Note: the PDK is modified. The flow below ran on IHP SG13G2 with a modified .lib file, in which the cells' delays, pin capacitances and power were randomly rescaled. The results are therefore not those of the original IHP SG13G2. The other PDK files (.lef, .gds, wire RC) are unchanged.

===== config.mk =====
export PLATFORM = ihp-sg13g2
export DESIGN_NAME = fixed_point_adder_pipe
export DESIGN_NICKNAME = d
export VERILOG_FILES = /design/src/rtl/fixed_point_adder_pipe.sv
export SDC_FILE = /design/constraint.sdc
export NUM_CORES = 1
export LEC_CHECK = 0
export BUFFER_PORTS_ARGS = -buffer_cell sg13g2_buf_2
export CAP_MARGIN = 25
export CORE_MARGIN = 17
export CORE_UTILIZATION = 54
export DETAILED_ROUTE_END_ITERATION = 7
export LIB_FILES = /design/modified/sg13g2_stdcell_typ_1p20V_25C.lib
export PLACE_DENSITY = 0.82
export SKIP_CTS_REPAIR_TIMING = 1
export SLEW_MARGIN = 20
export SYNTH_ARGS = -nofsm -noshare
export SYNTH_HDL_FRONTEND = slang
export SYNTH_SLANG_ARGS = --single-unit
export TNS_END_PERCENT = 5

===== constraint.sdc =====
create_clock -name clk -period 3.4 [get_ports clk]
set_input_delay 0.51 -clock clk [delete_from_list [all_inputs] [get_ports clk]]
set_output_delay 0.51 -clock clk [all_outputs]
set_load 0.02 [all_outputs]

===== src/rtl/fixed_point_adder_pipe.sv =====
// Two-stage streaming fixed-point adder/subtractor: stage 1 aligns and adds exactly,
// stage 2 requantises to format C with selectable rounding and overflow handling.
module fixed_point_adder_pipe #(
    parameter int A_FRAC_LEN = 8,
    parameter int A_WORD_LEN = 9,
    parameter int B_FRAC_LEN = 8,
    parameter int B_WORD_LEN = 9,
    parameter int C_FRAC_LEN = 8,
    parameter int C_WORD_LEN = 10,
    parameter int ROUND      = 1,
    parameter int SATURATE   = 1
) (
    input  logic                  clk,
    input  logic                  rst,
    input  logic                  in_valid,
    output logic                  in_ready,
    input  logic [A_WORD_LEN-1:0] a,
    input  logic [B_WORD_LEN-1:0] b,
    input  logic                  sub,
    output logic                  out_valid,
    input  logic                  out_ready,
    output logic [C_WORD_LEN-1:0] c,
    output logic                  ovf,
    input  logic                  clr_sticky,
    output logic                  ovf_sticky
);

    localparam int A_INT = A_WORD_LEN - A_FRAC_LEN;
    localparam int B_INT = B_WORD_LEN - B_FRAC_LEN;
    localparam int F     = (A_FRAC_LEN > B_FRAC_LEN) ? A_FRAC_LEN : B_FRAC_LEN;
    localparam int I     = ((A_INT > B_INT) ? A_INT : B_INT) + 1;
    localparam int W     = I + F;
    localparam int A_SH  = F - A_FRAC_LEN;
    localparam int B_SH  = F - B_FRAC_LEN;
    localparam int UP    = (C_FRAC_LEN >= F) ? (C_FRAC_LEN - F) : 0;
    localparam int DN    = (C_FRAC_LEN < F) ? (F - C_FRAC_LEN) : 0;
    // Wide enough for the upshifted sum, the rounding carry and a clean compare against the C range.
    localparam int QW    = W + UP + C_WORD_LEN + 2;

    logic                  s1_valid_q;
    logic signed [W-1:0]   sum_q;
    logic                  out_valid_q;
    logic [C_WORD_LEN-1:0] c_q;
    logic                  ovf_q;
    logic                  sticky_q;

    logic                  s1_load;
    logic                  s2_load;

    logic signed [W-1:0]   a_ext;
    logic signed [W-1:0]   b_ext;
    logic signed [W-1:0]   sum_d;

    logic signed [QW-1:0]  sum_wide;
    logic signed [QW-1:0]  q_val;
    logic signed [QW-1:0]  c_max;
    logic signed [QW-1:0]  c_min;
    logic                  ovf_d;
    logic [C_WORD_LEN-1:0] c_d;

    assign s2_load  = !out_valid_q || out_ready;
    assign s1_load  = !s1_valid_q || s2_load;
    assign in_ready = s1_load;

    assign a_ext = $signed({{(W-A_WORD_LEN){a[A_WORD_LEN-1]}}, a}) <<< A_SH;
    assign b_ext = $signed({{(W-B_WORD_LEN){b[B_WORD_LEN-1]}}, b}) <<< B_SH;
    assign sum_d = sub ? (a_ext - b_ext) : (a_ext + b_ext);

    assign sum_wide = {{(QW-W){sum_q[W-1]}}, sum_q};

    generate
        if (DN == 0) begin : g_up
            assign q_val = sum_wide <<< UP;
        end else begin : g_dn
            logic signed [QW-1:0] half;
            assign half  = (ROUND != 0) ? ($signed({{(QW-1){1'b0}}, 1'b1}) <<< (DN - 1)) : '0;
            assign q_val = (sum_wide + half) >>> DN;
        end
    endgenerate

    assign c_max = {{(QW-C_WORD_LEN+1){1'b0}}, {(C_WORD_LEN-1){1'b1}}};
    assign c_min = {{(QW-C_WORD_LEN+1){1'b1}}, {(C_WORD_LEN-1){1'b0}}};
    assign ovf_d = (q_val > c_max) || (q_val < c_min);

    always_comb begin
        c_d = q_val[C_WORD_LEN-1:0];
        if (ovf_d && (SATURATE != 0)) begin
            c_d = q_val[QW-1] ? c_min[C_WORD_LEN-1:0] : c_max[C_WORD_LEN-1:0];
        end
    end

    always_ff @(posedge clk) begin
        if (rst) begin
            s1_valid_q  <= 1'b0;
            sum_q       <= '0;
            out_valid_q <= 1'b0;
            c_q         <= '0;
            ovf_q       <= 1'b0;
            sticky_q    <= 1'b0;
        end else begin
            if (s1_load) begin
                s1_valid_q <= in_valid;
                if (in_valid) begin
                    sum_q <= sum_d;
                end
            end
            if (s2_load) begin
                out_valid_q <= s1_valid_q;
                if (s1_valid_q) begin
                    c_q   <= c_d;
                    ovf_q <= ovf_d;
                end
            end
            // A new overflow beats a simultaneous clear so no event is lost.
            if (s2_load && s1_valid_q && ovf_d) begin
                sticky_q <= 1'b1;
            end else if (clr_sticky) begin
                sticky_q <= 1'b0;
            end
        end
    end

    assign out_valid  = out_valid_q;
    assign c          = c_q;
    assign ovf        = ovf_q;
    assign ovf_sticky = sticky_q;

endmodule

===== ihp-sg13g2_excerpts/config.mk =====
# Excerpt of ihp-sg13g2/config.mk
# The design's config.mk overrides what is set with ?=.
export DONT_USE_CELLS += \
sg13g2_lgcp_1 \
sg13g2_sighold \
sg13g2_slgcp_1 \
sg13g2_dfrbp_2
export MIN_ROUTING_LAYER    ?= Metal2
export MAX_ROUTING_LAYER    ?= Metal5

===== ihp-sg13g2_excerpts/tech.lef =====
# Excerpt of ihp-sg13g2/lef/sg13g2_tech.lef
LAYER Metal2
  TYPE ROUTING ;
  DIRECTION VERTICAL ;
  PITCH 0.48 ;
  WIDTH 0.20 ;
END Metal2
LAYER Metal3
  TYPE ROUTING ;
  DIRECTION HORIZONTAL ;
  PITCH 0.42 ;
  WIDTH 0.20 ;
END Metal3
LAYER Metal4
  TYPE ROUTING ;
  DIRECTION VERTICAL ;
  PITCH 0.48 ;
  WIDTH 0.20 ;
END Metal4
LAYER Metal5
  TYPE ROUTING ;
  DIRECTION HORIZONTAL ;
  PITCH 0.42 ;
  WIDTH 0.20 ;
END Metal5
# Excerpt of ihp-sg13g2/lef/sg13g2_stdcell.lef
SITE CoreSite
  CLASS CORE ;
  SIZE 0.48 BY 3.78 ;
END CoreSite

===== ihp-sg13g2_excerpts/setRC.tcl =====
# Excerpt of ihp-sg13g2/setRC.tcl
# kohm/um and pF/um, for estimates until the routed wires are extracted.
set_layer_rc -layer Metal2 -resistance 2.53519E-03 -capacitance 1.69121E-04
set_layer_rc -layer Metal3 -resistance 1.54329E-03 -capacitance 1.82832E-04
set_layer_rc -layer Metal4 -resistance 6.31424E-04 -capacitance 1.66454E-04
set_layer_rc -layer Metal5 -resistance 6.84051E-04 -capacitance 8.57431E-05
set_wire_rc -signal -resistance 2.07259E-03 -capacitance 1.73072E-04
set_wire_rc -clock -resistance 2.48603E-03 -capacitance 1.44812E-04

===== ihp-sg13g2_excerpts/modified/cells.lib =====
/* modified .lib (not the original values) */
/* Excerpt of the modified library that the flow read. Cells: for some kinds of gate, the type with
   the most total area after synthesis of the first run. It also covers part of the worst setup path
   after layout of the first run. Delay tables are given for some arcs of that path, cut to the rows
   and columns near its slews and loads. Where several tables fit an arc's edges, the slowest sets
   its delay; tables that set no delay on this path are left out. Further tables are examples, with
   their first few index points only. Other cells, attributes and tables are omitted. */
/* /design/modified/sg13g2_stdcell_typ_1p20V_25C.lib (modified) */
library (sg13g2_stdcell_typ_1p20V_25C) {
  delay_model : table_lookup;
  capacitive_load_unit (1,pf);
  leakage_power_unit : "1pW";
  time_unit : "1ns";
  voltage_unit : "1V";
  input_threshold_pct_fall : 50;
  input_threshold_pct_rise : 50;
  nom_voltage : 1.2;
  output_threshold_pct_fall : 50;
  output_threshold_pct_rise : 50;
  slew_lower_threshold_pct_fall : 20;
  slew_lower_threshold_pct_rise : 20;
  slew_upper_threshold_pct_fall : 80;
  slew_upper_threshold_pct_rise : 80;
  power_lut_template (POWER_7x7ds1) {
    variable_1 : input_transition_time;
    variable_2 : total_output_net_capacitance;
  }
  lu_table_template (TIMING_DELAY_7x7ds1) {
    variable_1 : input_net_transition;
    variable_2 : total_output_net_capacitance;
  }
  power_lut_template (passive_POWER_7x1ds1) {
    variable_1 : input_transition_time;
  }
  cell (sg13g2_a21o_1) {
    area : 12.7008;
    pin (X) {
      direction : "output";
      function : "((A1*A2)+B1)";
      timing () {
        related_pin : "B1";
        timing_sense : positive_unate;
        timing_type : combinational;
        when : "(A1 * !A2)";
        cell_rise (TIMING_DELAY_7x7ds1) {
          index_1 ("0.0186, 0.0966");
          index_2 ("0.0234, 0.039, 0.0648");
          values ( \
            "0.116798, 0.159205, 0.229352", \
            "0.151701, 0.19424, 0.264255" \
          );
        }
      }
    }
    pin (A1) {
      direction : "input";
      capacitance : 0.00260888;
    }
    pin (A2) {
      direction : "input";
      capacitance : 0.00269505;
    }
    pin (B1) {
      direction : "input";
      capacitance : 0.00252636;
    }
  }
  cell (sg13g2_a21oi_1) {
    area : 9.072;
    cell_leakage_power : 285.048;
    pin (Y) {
      direction : "output";
      function : "!((A1*A2)+B1)";
    }
    pin (A1) {
      direction : "input";
      capacitance : 0.00289336;
    }
    pin (A2) {
      direction : "input";
      capacitance : 0.00292751;
    }
    pin (B1) {
      direction : "input";
      capacitance : 0.00276316;
    }
  }
  cell (sg13g2_and2_1) {
    area : 9.072;
    cell_leakage_power : 216.048;
    pin (X) {
      direction : "output";
      function : "(A*B)";
    }
    pin (A) {
      direction : "input";
      capacitance : 0.00183064;
    }
    pin (B) {
      direction : "input";
      capacitance : 0.00182601;
    }
  }
  cell (sg13g2_and4_1) {
    area : 14.5152;
    pin (X) {
      direction : "output";
      function : "(A*B*C*D)";
      timing () {
        related_pin : "D";
        timing_sense : positive_unate;
        timing_type : combinational;
        cell_rise (TIMING_DELAY_7x7ds1) {
          index_1 ("0.0186, 0.0966");
          index_2 ("0.001, 0.0234, 0.039");
          values ( \
            "0.115925, 0.184687, 0.222475", \
            "0.139124, 0.208204, 0.245886" \
          );
        }
      }
    }
    pin (A) {
      direction : "input";
      capacitance : 0.00170623;
    }
    pin (B) {
      direction : "input";
      capacitance : 0.00179697;
    }
    pin (C) {
      direction : "input";
      capacitance : 0.00179366;
    }
    pin (D) {
      direction : "input";
      capacitance : 0.00179939;
    }
  }
  cell (sg13g2_buf_1) {
    area : 7.2576;
    cell_leakage_power : 169.888;
    pin (X) {
      direction : "output";
      function : "A";
      timing () {
        related_pin : "A";
        timing_sense : positive_unate;
        timing_type : combinational;
        cell_rise (TIMING_DELAY_7x7ds1) {
          index_1 ("0.0186, 0.0966, 0.174");
          index_2 ("0.0234, 0.039");
          values ( \
            "0.157982, 0.217681", \
            "0.204442, 0.264239", \
            "0.233967, 0.29365" \
          );
        }
      }
    }
    pin (A) {
      direction : "input";
      capacitance : 0.00242183;
    }
  }
  cell (sg13g2_dfrbpq_1) {
    area : 48.9888;
    cell_leakage_power : 1128.24;
    pin (Q) {
      direction : "output";
      function : "IQ";
      timing () {
        related_pin : "CLK";
        timing_sense : non_unate;
        timing_type : rising_edge;
        cell_rise (TIMING_DELAY_7x7ds1) {
          index_1 ("0.0186, 0.0966");
          index_2 ("0.001, 0.0234");
          values ( \
            "0.192264, 0.272514", \
            "0.238476, 0.319433" \
          );
        }
      }
    }
    pin (CLK) {
      direction : "input";
      capacitance : 0.0026035;
      internal_power () {
        rise_power (passive_POWER_7x1ds1) {
          index_1 ("0.0186, 0.0966");
          values ( \
            "0.00894791, 0.00863501" \
          );
        }
      }
    }
    pin (D) {
      direction : "input";
      capacitance : 0.00133444;
    }
    pin (RESET_B) {
      direction : "input";
      capacitance : 0.00478146;
    }
    ff (IQ,IQN) {
      clear : "RESET_B'";
      clocked_on : "CLK";
      next_state : "D";
    }
  }
  cell (sg13g2_inv_1) {
    area : 5.4432;
    cell_leakage_power : 174.519;
    pin (Y) {
      direction : "output";
      function : "!(A)";
      timing () {
        related_pin : "A";
        timing_sense : negative_unate;
        timing_type : combinational;
        cell_rise (TIMING_DELAY_7x7ds1) {
          index_1 ("0.0186, 0.0966");
          index_2 ("0.001, 0.0234, 0.039");
          values ( \
            "0.027968, 0.11546, 0.174266", \
            "0.0541734, 0.173235, 0.234385" \
          );
        }
      }
    }
    pin (A) {
      direction : "input";
      capacitance : 0.00266673;
    }
  }
  cell (sg13g2_nand2_1) {
    area : 7.2576;
    cell_leakage_power : 181.178;
    pin (Y) {
      direction : "output";
      function : "!(A*B)";
      internal_power () {
        related_pin : "B";
        rise_power (POWER_7x7ds1) {
          index_1 ("0.0186, 0.0966, 0.174");
          index_2 ("0.001, 0.0234");
          values ( \
            "0.0015537, 0.00167122", \
            "0.00143219, 0.00156279", \
            "0.00152486, 0.00151367" \
          );
        }
      }
    }
    pin (A) {
      direction : "input";
      capacitance : 0.00274163;
    }
    pin (B) {
      direction : "input";
      capacitance : 0.00282921;
    }
  }
  cell (sg13g2_nand2b_1) {
    area : 9.072;
    pin (Y) {
      direction : "output";
      function : "!(!A_N*B)";
      timing () {
        related_pin : "A_N";
        timing_sense : positive_unate;
        timing_type : combinational;
        cell_rise (TIMING_DELAY_7x7ds1) {
          index_1 ("0.0966, 0.174, 0.3294");
          index_2 ("0.001, 0.0234, 0.039");
          values ( \
            "0.118763, 0.210564, 0.271318", \
            "0.148, 0.240641, 0.301299", \
            "0.189197, 0.284951, 0.345487" \
          );
        }
      }
    }
    pin (A_N) {
      direction : "input";
      capacitance : 0.00213007;
    }
    pin (B) {
      direction : "input";
      capacitance : 0.0028741;
    }
  }
  cell (sg13g2_nor2_1) {
    area : 7.2576;
    cell_leakage_power : 136.824;
    pin (Y) {
      direction : "output";
      function : "!(A+B)";
    }
    pin (A) {
      direction : "input";
      capacitance : 0.00279743;
    }
    pin (B) {
      direction : "input";
      capacitance : 0.00268554;
    }
  }
  cell (sg13g2_nor4_1) {
    area : 10.8864;
    pin (Y) {
      direction : "output";
      function : "!(A+B+C+D)";
      timing () {
        related_pin : "B";
        timing_sense : negative_unate;
        timing_type : combinational;
        cell_rise (TIMING_DELAY_7x7ds1) {
          index_1 ("0.0186, 0.0966, 0.174");
          index_2 ("0.001, 0.0234, 0.039");
          values ( \
            "0.12207, 0.415598, 0.617164", \
            "0.149639, 0.444518, 0.646743", \
            "0.168074, 0.467622, 0.670271" \
          );
        }
      }
    }
    pin (A) {
      direction : "input";
      capacitance : 0.00274781;
    }
    pin (B) {
      direction : "input";
      capacitance : 0.00276276;
    }
    pin (C) {
      direction : "input";
      capacitance : 0.00273454;
    }
    pin (D) {
      direction : "input";
      capacitance : 0.00260598;
    }
  }
  cell (sg13g2_o21ai_1) {
    area : 9.072;
    cell_leakage_power : 184.894;
    pin (Y) {
      direction : "output";
      function : "!((A1+A2)*B1)";
      timing () {
        related_pin : "A1";
        timing_sense : negative_unate;
        timing_type : combinational;
        cell_fall (TIMING_DELAY_7x7ds1) {
          index_1 ("0.0186, 0.0966, 0.174");
          index_2 ("0.001, 0.0234");
          values ( \
            "0.047733, 0.145626", \
            "0.0754086, 0.181852", \
            "0.0925826, 0.212487" \
          );
        }
      }
    }
    pin (A1) {
      direction : "input";
      capacitance : 0.00316926;
    }
    pin (A2) {
      direction : "input";
      capacitance : 0.00314016;
    }
    pin (B1) {
      direction : "input";
      capacitance : 0.00301705;
    }
  }
  cell (sg13g2_or3_1) {
    area : 12.7008;
    cell_leakage_power : 218.242;
    pin (X) {
      direction : "output";
      function : "(A+B+C)";
      timing () {
        related_pin : "A";
        timing_sense : positive_unate;
        timing_type : combinational;
        cell_rise (TIMING_DELAY_7x7ds1) {
          index_1 ("0.0186, 0.0966, 0.174");
          index_2 ("0.001, 0.0234, 0.039");
          values ( \
            "0.0639108, 0.130875, 0.174148", \
            "0.104388, 0.171742, 0.214976", \
            "0.131907, 0.200342, 0.243538" \
          );
        }
      }
    }
    pin (A) {
      direction : "input";
      capacitance : 0.00189379;
    }
    pin (B) {
      direction : "input";
      capacitance : 0.00184517;
    }
    pin (C) {
      direction : "input";
      capacitance : 0.00175425;
    }
  }
  cell (sg13g2_tiehi) {
    area : 7.2576;
    cell_leakage_power : 129.487;
    pin (L_HI) {
      direction : "output";
      function : "1";
    }
  }
  cell (sg13g2_xnor2_1) {
    area : 14.5152;
    cell_leakage_power : 451.859;
    pin (Y) {
      direction : "output";
      function : "!(A^B)";
      timing () {
        related_pin : "A";
        timing_sense : non_unate;
        timing_type : combinational;
        cell_rise (TIMING_DELAY_7x7ds1) {
          index_1 ("0.0186, 0.0966");
          index_2 ("0.001, 0.0234");
          values ( \
            "0.0777864, 0.266573", \
            "0.117171, 0.312574" \
          );
        }
      }
      internal_power () {
        related_pin : "B";
        rise_power (POWER_7x7ds1) {
          index_1 ("0.0186, 0.0966");
          index_2 ("0.001, 0.0234, 0.039");
          values ( \
            "0.00811375, 0.00808003, 0.00789595", \
            "0.00776982, 0.00793062, 0.00789155" \
          );
        }
      }
    }
    pin (A) {
      direction : "input";
      capacitance : 0.00573423;
    }
    pin (B) {
      direction : "input";
      capacitance : 0.00519008;
    }
  }
}

Results with the modified .lib:
Use of the excerpt's cells after synthesis of the first run
- instances and area (cell type ; count ; area of all instances (sq um)):
    dfrbpq_1 ; 22 ; 1077.8
    nand2_1 ; 32 ; 232.2
    xnor2_1 ; 16 ; 232.2
    a21oi_1 ; 21 ; 190.5
    nor2_1 ; 24 ; 174.2
    and2_1 ; 9 ; 81.6
    buf_1 ; 9 ; 65.3
    a21o_1 ; 5 ; 63.5
    o21ai_1 ; 6 ; 54.4
    or3_1 ; 3 ; 38.1
    nand2b_1 ; 4 ; 36.3
    and4_1 ; 2 ; 29.0
    inv_1 ; 4 ; 21.8
    nor4_1 ; 2 ; 21.8
    tiehi ; 1 ; 7.3
    types not in the excerpt (15) ; 43 ; 498.9
    all cells ; 203 ; 2825.0

Slew, load and delay along the final worst setup path of the first run
Extracted parasitics: loads include the wires, and delays are computed at the effective capacitance, not at the whole load.
- path kind: in2reg
- arrival at the input port: 0.5100 ns
- arc by arc (cell type ; pins ; edges ; input wire delay (ns) ; input transition (ns) ; fanout ; load (pF) ; cell delay (ns)):
    buf_2 ; A -> X ; rise -> rise ; 0.0000 ; 0.0001 ; 6 ; 0.0236 ; 0.1117
    buf_1 ; A -> X ; rise -> rise ; 0.0001 ; 0.0782 ; 7 ; 0.0288 ; 0.2138
    nand2b_1 ; A_N -> Y ; rise -> rise ; 0.0005 ; 0.1688 ; 2 ; 0.0052 ; 0.1635
    and4_1 ; D -> X ; rise -> rise ; 0.0000 ; 0.0721 ; 1 ; 0.0035 ; 0.1395
    a21o_1 ; B1 -> X ; rise -> rise ; 0.0000 ; 0.0337 ; 5 ; 0.0243 ; 0.1259
    o21ai_1 ; A1 -> Y ; rise -> fall ; 0.0004 ; 0.1062 ; 3 ; 0.0112 ; 0.1268
    nor4_1 ; B -> Y ; fall -> rise ; 0.0001 ; 0.0909 ; 1 ; 0.0064 ; 0.2188
    nor3_2 ; A -> Y ; rise -> fall ; 0.0000 ; 0.1877 ; 5 ; 0.0209 ; 0.1287
    o21ai_1 ; A2 -> Y ; fall -> rise ; 0.0001 ; 0.0842 ; 3 ; 0.0136 ; 0.1804
    nand4_1 ; C -> Y ; rise -> fall ; 0.0001 ; 0.1814 ; 1 ; 0.0035 ; 0.2024
    a221oi_1 ; A1 -> Y ; fall -> rise ; 0.0000 ; 0.1253 ; 1 ; 0.0048 ; 0.1739
- data arrival time: 2.2968 ns
- required time: 3.4940 ns
- slack: 1.1972 ns

Results with the modified .lib:
==> results summary, run 1 <==
The flow ran to the end, and the final reports show no timing, DRC or antenna violations. STA classifies the critical path startpoint as an input port. The core region is 4900 um^2. The total routing resource utilization after global routing came out at 6.07%.

The worst-margin pin slew came out at 0.391 ns. The worst setup path is captured at a flop. The final instance area came out at 3350 um^2. The worst setup slack for register-to-register paths came out at 1.77 ns. The cell sitting at the root of the clock tree is a sg13g2_buf_4. The final-report hold violation count is 0. The critical path goes through buf_2, buf_1, nand2b_1, and4_1, a21o_1, o21ai_1, nor4_1, nor3_2, o21ai_1, nand4_1, a221oi_1. The number of clock sinks seen by CTS is 22. The number of inserted diodes is 0. The initial antenna violation count was 0. The die extent in y came out at 106 um. Setup violations remaining at the end of the flow were counted as 0. The total power per unit cell area is 151 nW/um^2.

Yosys attributes the largest share of cell area to sg13g2_dfrbpq_1 (38%), sg13g2_nand2_1 (8.2%), sg13g2_xnor2_1 (8.2%). The post-placement worst setup slack is 0.944 ns. The path with the worst hold slack has its endpoint at sum_q[1]. The total CTS buffers came out at 5. For the worst setup path, the data required time is 3.49 ns. The setup path with the least slack is of type in -> reg. On the worst path, the slowest cell contributes a delay of 0.22 ns. The startpoint identified for the worst hold timing path is sum_q[1]. For this run the aggregate overflow at the end of global routing stands at 0. The worst hold margin came out at 0.368 ns. After layout, the worst path uses 64.8% of the clock period. The slowest library cell on the worst path is sg13g2_nor4_1. The number of inserted filler cells in the final layout is 274. The clock edge transition at the registers on the reported setup and hold paths is 0.05 ns. The fmax came out at 454 MHz. The via count of the first global-routing pass came out at 1500. The quantity of I/O buffers inserted on ports came out at 34. The clock latency of the later-clocked register in the worst-skew pair is 0.27 ns. The max-capacitance violation count is 0. Setup repair after global routing left no endpoint under its margin. The deepest clock path buffer count is 2. The count of nets left with antenna violations once routing finished came out at 0.

After synthesis the netlist holds a flip-flop and latch count of 22. The H-tree generated during clock tree synthesis spans 2 levels. For this configuration, the core starts out at a cell density of 57.7%. The site row count is 18. 38 I/O pins were placed. The half-perimeter wire length after placement came out at 3.85 mm. The sequential cell area fraction in the yosys report came out at 38.2%. The path class of the tightest hold or removal check is reg -> reg.

The placed instances occupy a cell area of 3260 um^2. The global-route wire length before repair came out at 7.80 mm. The synthesized area divided by synthesized cell count came out at 13.9 um^2. The cell count of the worst hold path is 2. The detailed-route DRC error count is 0. The cell depth of the worst flop-to-flop path came out at 8. The remaining max-slew budget at the tightest pin is 84.4%.

STA puts the critical path data arrival time at 2.30 ns. The tap cell count came out at 0. The area fraction of the dominant cell type after synthesis came out at 38.2%. The number of vias in the routed layout came out at 1436. The TritonCTS clock tree is built. Leaving out fill and tap cells, the most frequent cells in the layout are sg13g2_buf_2 (36), sg13g2_nand2_1 (32), sg13g2_nor2_1 (24). For the final routed database, the setup TNS stands at 0 ns.

The dominant cell type by area after synthesis is sg13g2_dfrbpq_1. The largest net degree at the start of global routing came out at 9. The final RePlAce weighted congestion is 0.512. The vias per cell came out at 5.44.

The detailed-route wire length per cell came out at 17.7 um. Subtracting the final worst setup slack from the clock period gives 2.20 ns. For this run, the number of Yosys warnings is 1. Between clock sinks in the finished design, the worst skew comes to 0.00169 ns.

Compared with the post-synthesis result, the final layout area differs by 18.7%. The number of max-fanout violations in the final report came out at 0. In this run the worst path has a maximum fanout of 7. After detailed placement, the design holds a cell count of 257. For this run, the leading register cell type out of synthesis is sg13g2_dfrbpq_1.

In this run the critical register-to-register path is launched from out_valid. The number of design-rule violations left by the first detailed-router iteration came out at 76. The first-pass iteration count of the detailed router came out at 4. The post-route worst setup slack came out at 1.20 ns.

The cell leakage power came out at 226 nW. The endpoint identified for the worst register-to-register timing path is sum_q[8]. The floorplan die width is 106 um. Across the VDD grid, the largest voltage drop is 0.617 mV. The cell repeated most along the worst path is sg13g2_o21ai_1. The number of distinct library cell variants in the gate-level netlist after synthesis came out at 30.

Leaving out fill and tap cells, the most frequent cell in the layout is sg13g2_buf_2. The final layout contains routed wiring with a total length of 4.66 mm. The area enclosed by the die boundary is 11300 um^2. The max-slew violation count came to 0. The fraction of layout cells with a size suffix above 1 came out at 16.7%.

Synthesis handed over a netlist of 203 instances. The number of nets in the finished design is 288. The number of standard cells in the final layout excluding fillers came out at 264. The netlist area before placement is 2830 um^2.
power breakdown:
part / switching [mW] / internal, mW
sequential: 0.00552 / 0.302
combinational: 0.0607 / 0.0415
clock: 0.0517 / 0.0455
flip-flops by register name, indices dropped and copies added (netlist names):
name / count
c: 10
sum_q: 10
out_valid: 1
s1_valid_q: 1
worst max path at each step:
stage	startpoint	to	slack (ns)	cells after the start
after global placement	sub	sum_q[9]	0.97	11
after CTS	sub	sum_q[9]	1.22	11
final	sub	sum_q[9]	1.20	11
after global routing	sub	sum_q[7]	1.01	11
after floorplan	b[2]	sum_q[9]	1.35	9
after detailed placement	sub	sum_q[9]	0.94	11
per-stage QoR:
stage	power (mW)	utilization [%]
after detailed placement	0.413	66.6
after global placement	0.410	66.6
after CTS	0.511	68.4
after global routing	0.539	68.4
after floorplan	0.385	-
final	0.507	68.4
metal layers:
layer | vias to the layer above | global-route usage, % | routed length, um
Metal1 | 804 | - | -
Metal2 | 620 | 15.3 | 2500
Metal3 | 12 | 9.63 | 2120
Metal4 | 0 | 0 | 44
Metal5 | - | 0 | 0
Yosys cell counts, types with 2 or more instances:
cell type and instances:
sg13g2_xor2_1 5, sg13g2_o21ai_1 6, sg13g2_nor3_1 9, sg13g2_nand2b_1 4
sg13g2_and2_1 9, sg13g2_buf_1 9, sg13g2_a221oi_1 5, sg13g2_dfrbpq_1 22
sg13g2_nor4_1 2, sg13g2_nor2b_1 5, sg13g2_nand3_1 5, sg13g2_xnor2_1 16
sg13g2_inv_1 4, sg13g2_and4_1 2, sg13g2_a21o_1 5, sg13g2_nand2_1 32
sg13g2_nand3b_1 2, sg13g2_or3_1 3, sg13g2_or3_2 2, sg13g2_a21oi_1 21
sg13g2_nor2_1 24, sg13g2_nand4_1 3
cells by family (layout without fill, tap and decap cells):
kind of cell / count (synthesis) / in the layout / synth area share [%]
XOR/XNOR: 21 / 21 / 10.8
other: 2 / 24 / 0.514
AO/OA/AOI/OAI: 38 / 38 / 13.9
AND/OR/NAND/NOR: 106 / 106 / 32.8
buffers and inverters: 14 / 53 / 3.92
flip-flops: 22 / 22 / 38.2
area by class of cell:
cell class / instances / area (um^2) / area share (%)
clock buffers: 7 / 90.7 / 2.71
flip-flops and latches: 22 / 1080 / 32.1
inverters: 4 / 21.8 / 0.649
multi-input cells: 165 / 1620 / 48.4
tie cells: 24 / 174 / 5.19
repair buffers: 42 / 367 / 10.9
worst max-delay path: cells and delay by family:
kind                   cells  cell delay [ns]
AOI/OAI and AO/OA          4             0.61
buffers and inverters      2             0.32
and+or+nand+nor            5             0.85
(Power assumes the default switching activity.)
==> run 2, diff against run 1 <==
Settings changed: ABC_AREA set to 1, PLACE_DENSITY 0.82 to 0.83.
Clock period 3.4 ns to 2.1 ns, I/O delays scaled along.
Results with the modified .lib:
==> run 2 against run 1 <==
- non-clock buffer count unchanged
- worst hold slack worse by 0.19 ns
- sequential power up 62%
- routed wire length down 17%
- synthesized cell count down 10%
- largest power group unchanged
==> results summary, run 2 <==
The run finished with clean final reports. Power spread over the standard cell area amounts to 254 nW/um^2. The standard cell area after detailed placement came out at 3010 um^2.

The largest net degree at the start of global routing is 9. The worst-case IR drop observed on VDD is 1.89 mV. The vias per cell came out at 4.73. The via count of the first global-routing pass is 1202. The worst-margin pin slew came out at 0.240 ns. The final-report hold violation count came out at 0. Setup violations remaining at the end of the flow were counted as 0. The area overhead of the layout relative to synthesis came out at 20.1%. The dominant register cell in the synthesized netlist is sg13g2_dfrbpq_1.

The critical path capture point type is a flop. The sequential cell area fraction in the yosys report came out at 42.1%. The number of vias in the routed layout is 1158. The number of inserted diodes came out at 0. The tap cell count came out at 0. The detailed-route wire length per cell is 15.8 um. The number of distinct library cell variants in the gate-level netlist after synthesis came out at 20.

The largest single stage delay on the critical path is 0.16 ns. At the end of the flow, the number of nets in the layout was 269. The cell-internal power is 0.598 mW. Leaving out fill and tap cells, the most frequent cell in the layout is sg13g2_buf_2. The warning count from the yosys run is 1. Together, buffers and inverters on the worst path number 1. The library cells used most frequently in the layout, excluding fill and tap cells, are sg13g2_buf_2 (41), sg13g2_a21oi_1 (24), sg13g2_inv_1 (22), sg13g2_dfrbpq_1 (22), sg13g2_tiehi (22). Setup repair after global routing left no endpoint under its margin.

The detailed-route DRC error count is 0. The number of inserted filler cells in the final layout came out at 240. The die extent in y is 103 um.

The final RePlAce weighted congestion came out at 0.508. The number of max-fanout violations in the final report came out at 0. The switching power is 0.182 mW.

The first global-routing pass estimated 6.39 mm of wire. Broken down by cell family, the worst path's largest delay share belongs to simple AND/OR/NAND/NOR gates. The synthesized area divided by synthesized cell count came out at 14.1 um^2. Yosys instantiated no cell more often than sg13g2_a21oi_1. The remaining max-slew budget at the tightest pin is 90.4%.

Of all cell types, the one taking the most synthesized area is sg13g2_dfrbpq_1. In this run, flip-flops and latches consume 63.8% of the power. Once detail routing completed, the nets flagged for antenna violations numbered 0. The origin of the critical flop-to-flop path is out_valid. The post-route worst setup slack came out at 0.452 ns. Counting flops and latches in the post-synthesis netlist gives 22. The core outline area came out at 4380 um^2. The total routing resource utilization after global routing came out at 5.37%. The starting utilization of the core area came out at 58.4%.

The first-pass iteration count of the detailed router is 4. The signal on the critical path passes through buf_2, nor3_2, nor2b_2, nor2b_2, nor2b_2, nor2_2, xnor2_1, and2_1, nor2_2, nor2b_2, nor2b_2, or2_1, nor2_2, nor2_2, a21oi_2. The number of clock sinks seen by CTS came out at 22. The kind of launch point of the worst setup path is an input port. Sorting the synthesized cells by area gives the leading types as sg13g2_dfrbpq_1 (42%), sg13g2_a21oi_1 (8.5%), sg13g2_o21ai_1 (7.4%). The clock latency of the later-clocked register in the worst-skew pair came out at 0.29 ns. The max-capacitance violation count came out at 0.

The fraction of layout cells with a size suffix above 1 came out at 26.1%. The startpoint identified for the worst hold timing path is rst. The count of buffers added on input and output ports is 34.

The floorplan die width came out at 103 um. The required arrival time at the worst endpoint is 2.24 ns. The shortest clock period the worst path allows after layout is 1.65 ns.

The worst-case clock skew is 0.00532 ns. The switching part of the total power is 23.4%. Once layout is complete, the cells apart from fillers number 245. The final instance area came out at 3070 um^2. The netlist area before placement came out at 2560 um^2. The slowest library cell on the worst path is sg13g2_nor2b_2. In the synthesized netlist, the number of instances is 182. The half-perimeter wire length after placement is 3.17 mm. Data on the critical path arrives at its endpoint at 1.79 ns. The total power is 0.781 mW.

The type of the worst setup path is in -> reg. The initial antenna violation count was 0. The clock edge transition at the registers on the reported setup and hold paths came out at 0.09 ns. The floorplan has 17 rows. The relative contribution of combinational cells to total power is 19.8%.

The fmax is 607 MHz. The sum of overflow across all layers after global routing is 0. The master cell of the clock root buffer is sg13g2_buf_2.

The cell leakage power is 199 nW. In this run, CTS created clock tree buffers numbering 5. The cell that appears most often on the critical path is sg13g2_nor2b_2. The min-delay analysis places its worst path in the category in -> reg.

Wires add up to 3.86 mm. The number of design-rule violations left by the first detailed-router iteration came out at 32. The clock group share of total power is 16.5%. The max-slew violation count came to 0.

The number of levels the H-tree was split into came out at 2. Pin placement for this block handled 38 I/O pins. The area enclosed by the die boundary came out at 10600 um^2.

The deepest clock path buffer count is 2. The area fraction of the dominant cell type after synthesis came out at 42.1%. TritonCTS built the clock tree. Along the worst path, the maximum fanout reaches 4.

Tracing the worst setup path back leads to its startpoint at b[1]. Adding up every negative setup slack in the final design gives 0 ns. The placed instance count came out at 238. Before CTS, the worst setup slack after placement is 0.156 ns.

By count the netlist is led by sg13g2_a21oi_1 (24), sg13g2_dfrbpq_1 (22), sg13g2_inv_1 (22), sg13g2_o21ai_1 (21), sg13g2_nor2_1 (20). The final critical-path share of the clock period is 78.5%.
## run 2: layout make-up
| type | count | area [um^2] | share of cell area [%] |
|---|---|---|---|
| clock buffers | 7 | 63.5 | 2.07 |
| inverters | 22 | 120 | 3.90 |
| multi-input cells | 128 | 1270 | 41.4 |
| flip-flops and latches | 22 | 1080 | 35.1 |
| tie cells | 24 | 174 | 5.67 |
| repair buffers | 42 | 367 | 11.9 |
## run 2: metrics by stage
step | util, % | hold WS, ns
2_1_floorplan | - | 0.324
3_3_place_gp | 68.7 | 0.338
3_5_place_dp | 68.7 | 0.343
4_1_cts | 70.2 | 0.163
5_1_grt | 70.2 | 0.148
6_report | 70.2 | 0.173
## run 2: per-layer routing
| metal | GRT usage, % | vias to the layer above | wire (um) |
|---|---|---|---|
| Metal1 | - | 696 | - |
| Metal2 | 13.6 | 460 | 2140 |
| Metal3 | 8.49 | 2 | 1710 |
| Metal4 | 0 | 0 | 9 |
| Metal5 | 0 | - | 0 |
## run 2: worst paths after layout
| path | end | slack, ns | cells past startpoint |
|---|---|---|---|
| setup / recovery | sum_q[8] | 0.45 | 15 |
| hold / removal | s1_valid_q | 0.17 | 2 |
| setup reg to reg | sum_q[3] | 0.81 | 7 |
| hold reg to reg | c[2] | 0.37 | 2 |
## run 2: cell families (layout without fill, tap and decap cells)
| family | Yosys count | count (layout) | share of synthesized area, % |
|---|---|---|---|
| buf+inv | 30 | 71 | 7.59 |
| other cells | 2 | 24 | 0.567 |
| xor+xnor | 13 | 13 | 7.38 |
| flops | 22 | 22 | 42.1 |
| simple gates | 64 | 64 | 23.0 |
| compound gates | 51 | 51 | 19.4 |
## run 2: power groups by stage
stage,Combinational [mW],Sequential (mW),Clock (mW)
after floorplan,0.110,0.513,0
after global placement,0.149,0.508,0
after detailed placement,0.154,0.509,0
after CTS,0.154,0.498,0.135
after global routing,0.175,0.499,0.149
final,0.154,0.498,0.128
## run 2: worst register-to-register path, stage delays in order, from the launching register on
cell	delay, ns
sg13g2_dfrbpq_1	0.25
sg13g2_inv_1	0.05
sg13g2_nor2_1	0.16
sg13g2_a21oi_2	0.14
sg13g2_buf_1	0.17
sg13g2_buf_1	0.21
sg13g2_o21ai_1	0.12
sg13g2_a21oi_1	0.05
==> run 3, diff against run 2 <==
Settings changed: CORE_UTILIZATION 54 to 49, PLACE_DENSITY 0.83 to 0.8.
Clock period 2.1 ns to 1.36 ns, I/O delays scaled along.
Results with the modified .lib:
==> run 3 against run 2 <==
- the flow now finishes with violations (negative setup slack)
- worst setup slack lost 0.62 ns
- clock-buffer cell count is the same
- final cell count grew 8.6%
- non-clock buffer count grew 21
- flip-flop and latch count is the same
==> results summary, run 3 (same netlist as run 2, synthesis figures left out) <==
The max-capacitance violation count came out at 0. The Metal2 layer usage reported by global route is 12.1%. The number of vias in the routed layout is 1237. The max-slew violation count came out at 0. The via count of the first global-routing pass is 1244. The starting utilization of the core area came out at 52.6%.

For this run, design rule violations remaining after detail routing come to 0. The count of antenna-violating nets left after detailed routing came out at 0. The worst-case clock skew is 0.00536 ns.

The fraction of layout cells with a size suffix above 1 is 25.6%. The maximum single-stage delay on the critical path came out at 0.16 ns. The worst pin sits at a relative slew slack of 89.5%. Walking the worst path, the cells encountered are buf_16, nor3_2, nor2b_2, nor2b_2, nor2b_2, and2_1, nor2_2, xnor2_1, nor2_1, nor2_1, nor2b_2, or2_1, nor2_2, nor2_2, a21oi_2. For this run, the top clock speed supported by timing is 654 MHz.

The initial antenna violation count is 0. Data on the critical path is required at its endpoint by 1.49 ns. The total length of routed Metal3 wires is 1.70 mm. The routing usage on Metal4 came out at 0.304%. The top cell types in the final layout, fill and taps aside, are sg13g2_buf_2 (34), sg13g2_buf_1 (28), sg13g2_a21oi_1 (23).

The clock edge transition at the registers on the reported setup and hold paths is 0.06 ns. The number of inserted filler cells in the final layout came out at 243. The worst setup path is of the in -> reg kind. The quantity of I/O buffers inserted on ports is 34. The final-report hold violation count is 0. The post-route worst setup slack is -0.170 ns. IR analysis of the VDD net gives a maximum drop of 1.66 mV. The vias per cell came out at 4.65. The number of max-fanout violations in the final report was 0. The type of the worst min-delay path is in -> reg.

Across the placement rows, the number of tap cells is 0. The final RePlAce weighted congestion came out at 0.490. The first-pass iteration count of the detailed router came out at 4. The highest fanout seen on the critical path is 3. The final reports fail on negative setup slack.

The die is 106 um wide. Across all hold checks on the routed design, the worst slack comes to 0.0871 ns. For this design the ratio of total power to cell area is 383 nW/um^2.

The number of levels the H-tree was split into came out at 2. Clock latency on the worst-skew pair, taken at its later pin, is 0.27 ns. The utilization after layout came out at 68.5%. The core outline area came out at 4870 um^2. Wire segments on Metal4 add up to 89 um in the final route. TritonCTS built the clock tree. The total routed wire length on the Metal2 layer came out at 2.10 mm. The routed wire length is 3.89 mm. At the pin with the least slew margin, the transition time is 0.263 ns. In the finished design, the share of the clock period the worst path needs comes to 113%. Setup repair after global routing could not meet its margin everywhere. The master cell of the clock root buffer is sg13g2_buf_4. Row generation in the floorplan step produced 18 rows.

For this design the static power due to leakage is 244 nW. Summed over all layers, the global routing overflow is 0. The Metal3 usage is 8.14%. Summing all non-filler instances in the final layout gives an area of 3330 um^2. The detailed-route wire length per cell is 14.6 um.

The area enclosed by the die boundary is 11300 um^2. The die extent in y is 106 um. The critical path capture point type is a flop. The final setup violation count came out at 4.

The global-route wire length before repair came out at 6.27 mm. The number of inserted diodes is 0. The standard cell area after detailed placement came out at 3140 um^2. The most common cell after layout, fill and taps aside is sg13g2_buf_2. The number of clock sinks seen by CTS came out at 22. The cell that appears most often on the critical path is sg13g2_nor2b_2. The clock passes through at most 2 buffers. Counting the buffers created by CTS gives 5. The largest individual stage delay along the critical path comes from the cell sg13g2_nor2b_2. The run finished, with violations left. The kind of launch point of the worst setup path is an input port. The number of placed I/O pins is 38. The layer flagged by global routing as most heavily used is Metal2. Entering global routing, the biggest net connects 9 pins. The arrival time reported for the critical path endpoint came out at 1.66 ns.

The number of nets in the finished design came out at 290. From synthesis to final layout, the design area changed by 30.3%. Global routing used 5.01% of the available tracks across all layers. The first routing iteration left 57 violations. The HPWL after detailed placement is 3.10 mm.

The shortest clock period the worst path allows after layout is 1.53 ns. Once placement completed, the tool counted placed cells totaling 256. The finished layout holds 266 standard cells, fillers aside.
[run 3: final cells by class]
class | instances | area, um^2 | share of cell area, %
Multi-Input combinational cell | 128 | 1280 | 38.5
Sequential cell | 22 | 1080 | 32.3
Timing Repair Buffer | 63 | 586 | 17.6
Tie cell | 24 | 174 | 5.23
Inverter | 22 | 120 | 3.59
Clock buffer | 7 | 90.7 | 2.72
[run 3: metal layers]
metal / part of all wire, % / vias to the layer above
Metal2: 54 / 485
Metal1: - / 738
Metal4: 2.3 / 0
Metal3: 44 / 14
Metal5: 0 / -
[run 3: worst max-delay path: cells and delay by family]
kind | cells | cell delay (ns)
AND/OR/NAND/NOR | 12 | 1.18
XOR/XNOR | 1 | 0.15
buffers and inverters | 1 | 0.08
AO/OA/AOI/OAI | 1 | 0.05
[run 3: worst paths after layout]
path                            slack (ns)        end  cells past startpoint      start
worst min register to register        0.36       c[8]                      2   sum_q[8]
worst min-delay path                  0.09  out_valid                      2        rst
worst max register to register        0.15       c[0]                      6  out_valid
worst max-delay path                 -0.17   sum_q[8]                     15       b[1]
[run 3: where the power goes]
group | internal [mW] | total, mW | switching [mW]
logic | 0.120 | 0.262 | 0.143
clock network | 0.114 | 0.242 | 0.129
registers | 0.756 | 0.773 | 0.0168
total | 0.990 | 1.28 | 0.288
[run 3: metrics by stage]
stage | setup WS, ns | power (mW) | setup TNS (ns)
detailed placement | -0.426 | 1.04 | -1.84
finish | -0.170 | 1.28 | -0.402
CTS | -0.145 | 1.27 | -0.375
global placement | -0.374 | 1.03 | -1.60
floorplan | -0.220 | 0.962 | -0.611
global route | -0.281 | 1.35 | -1.02
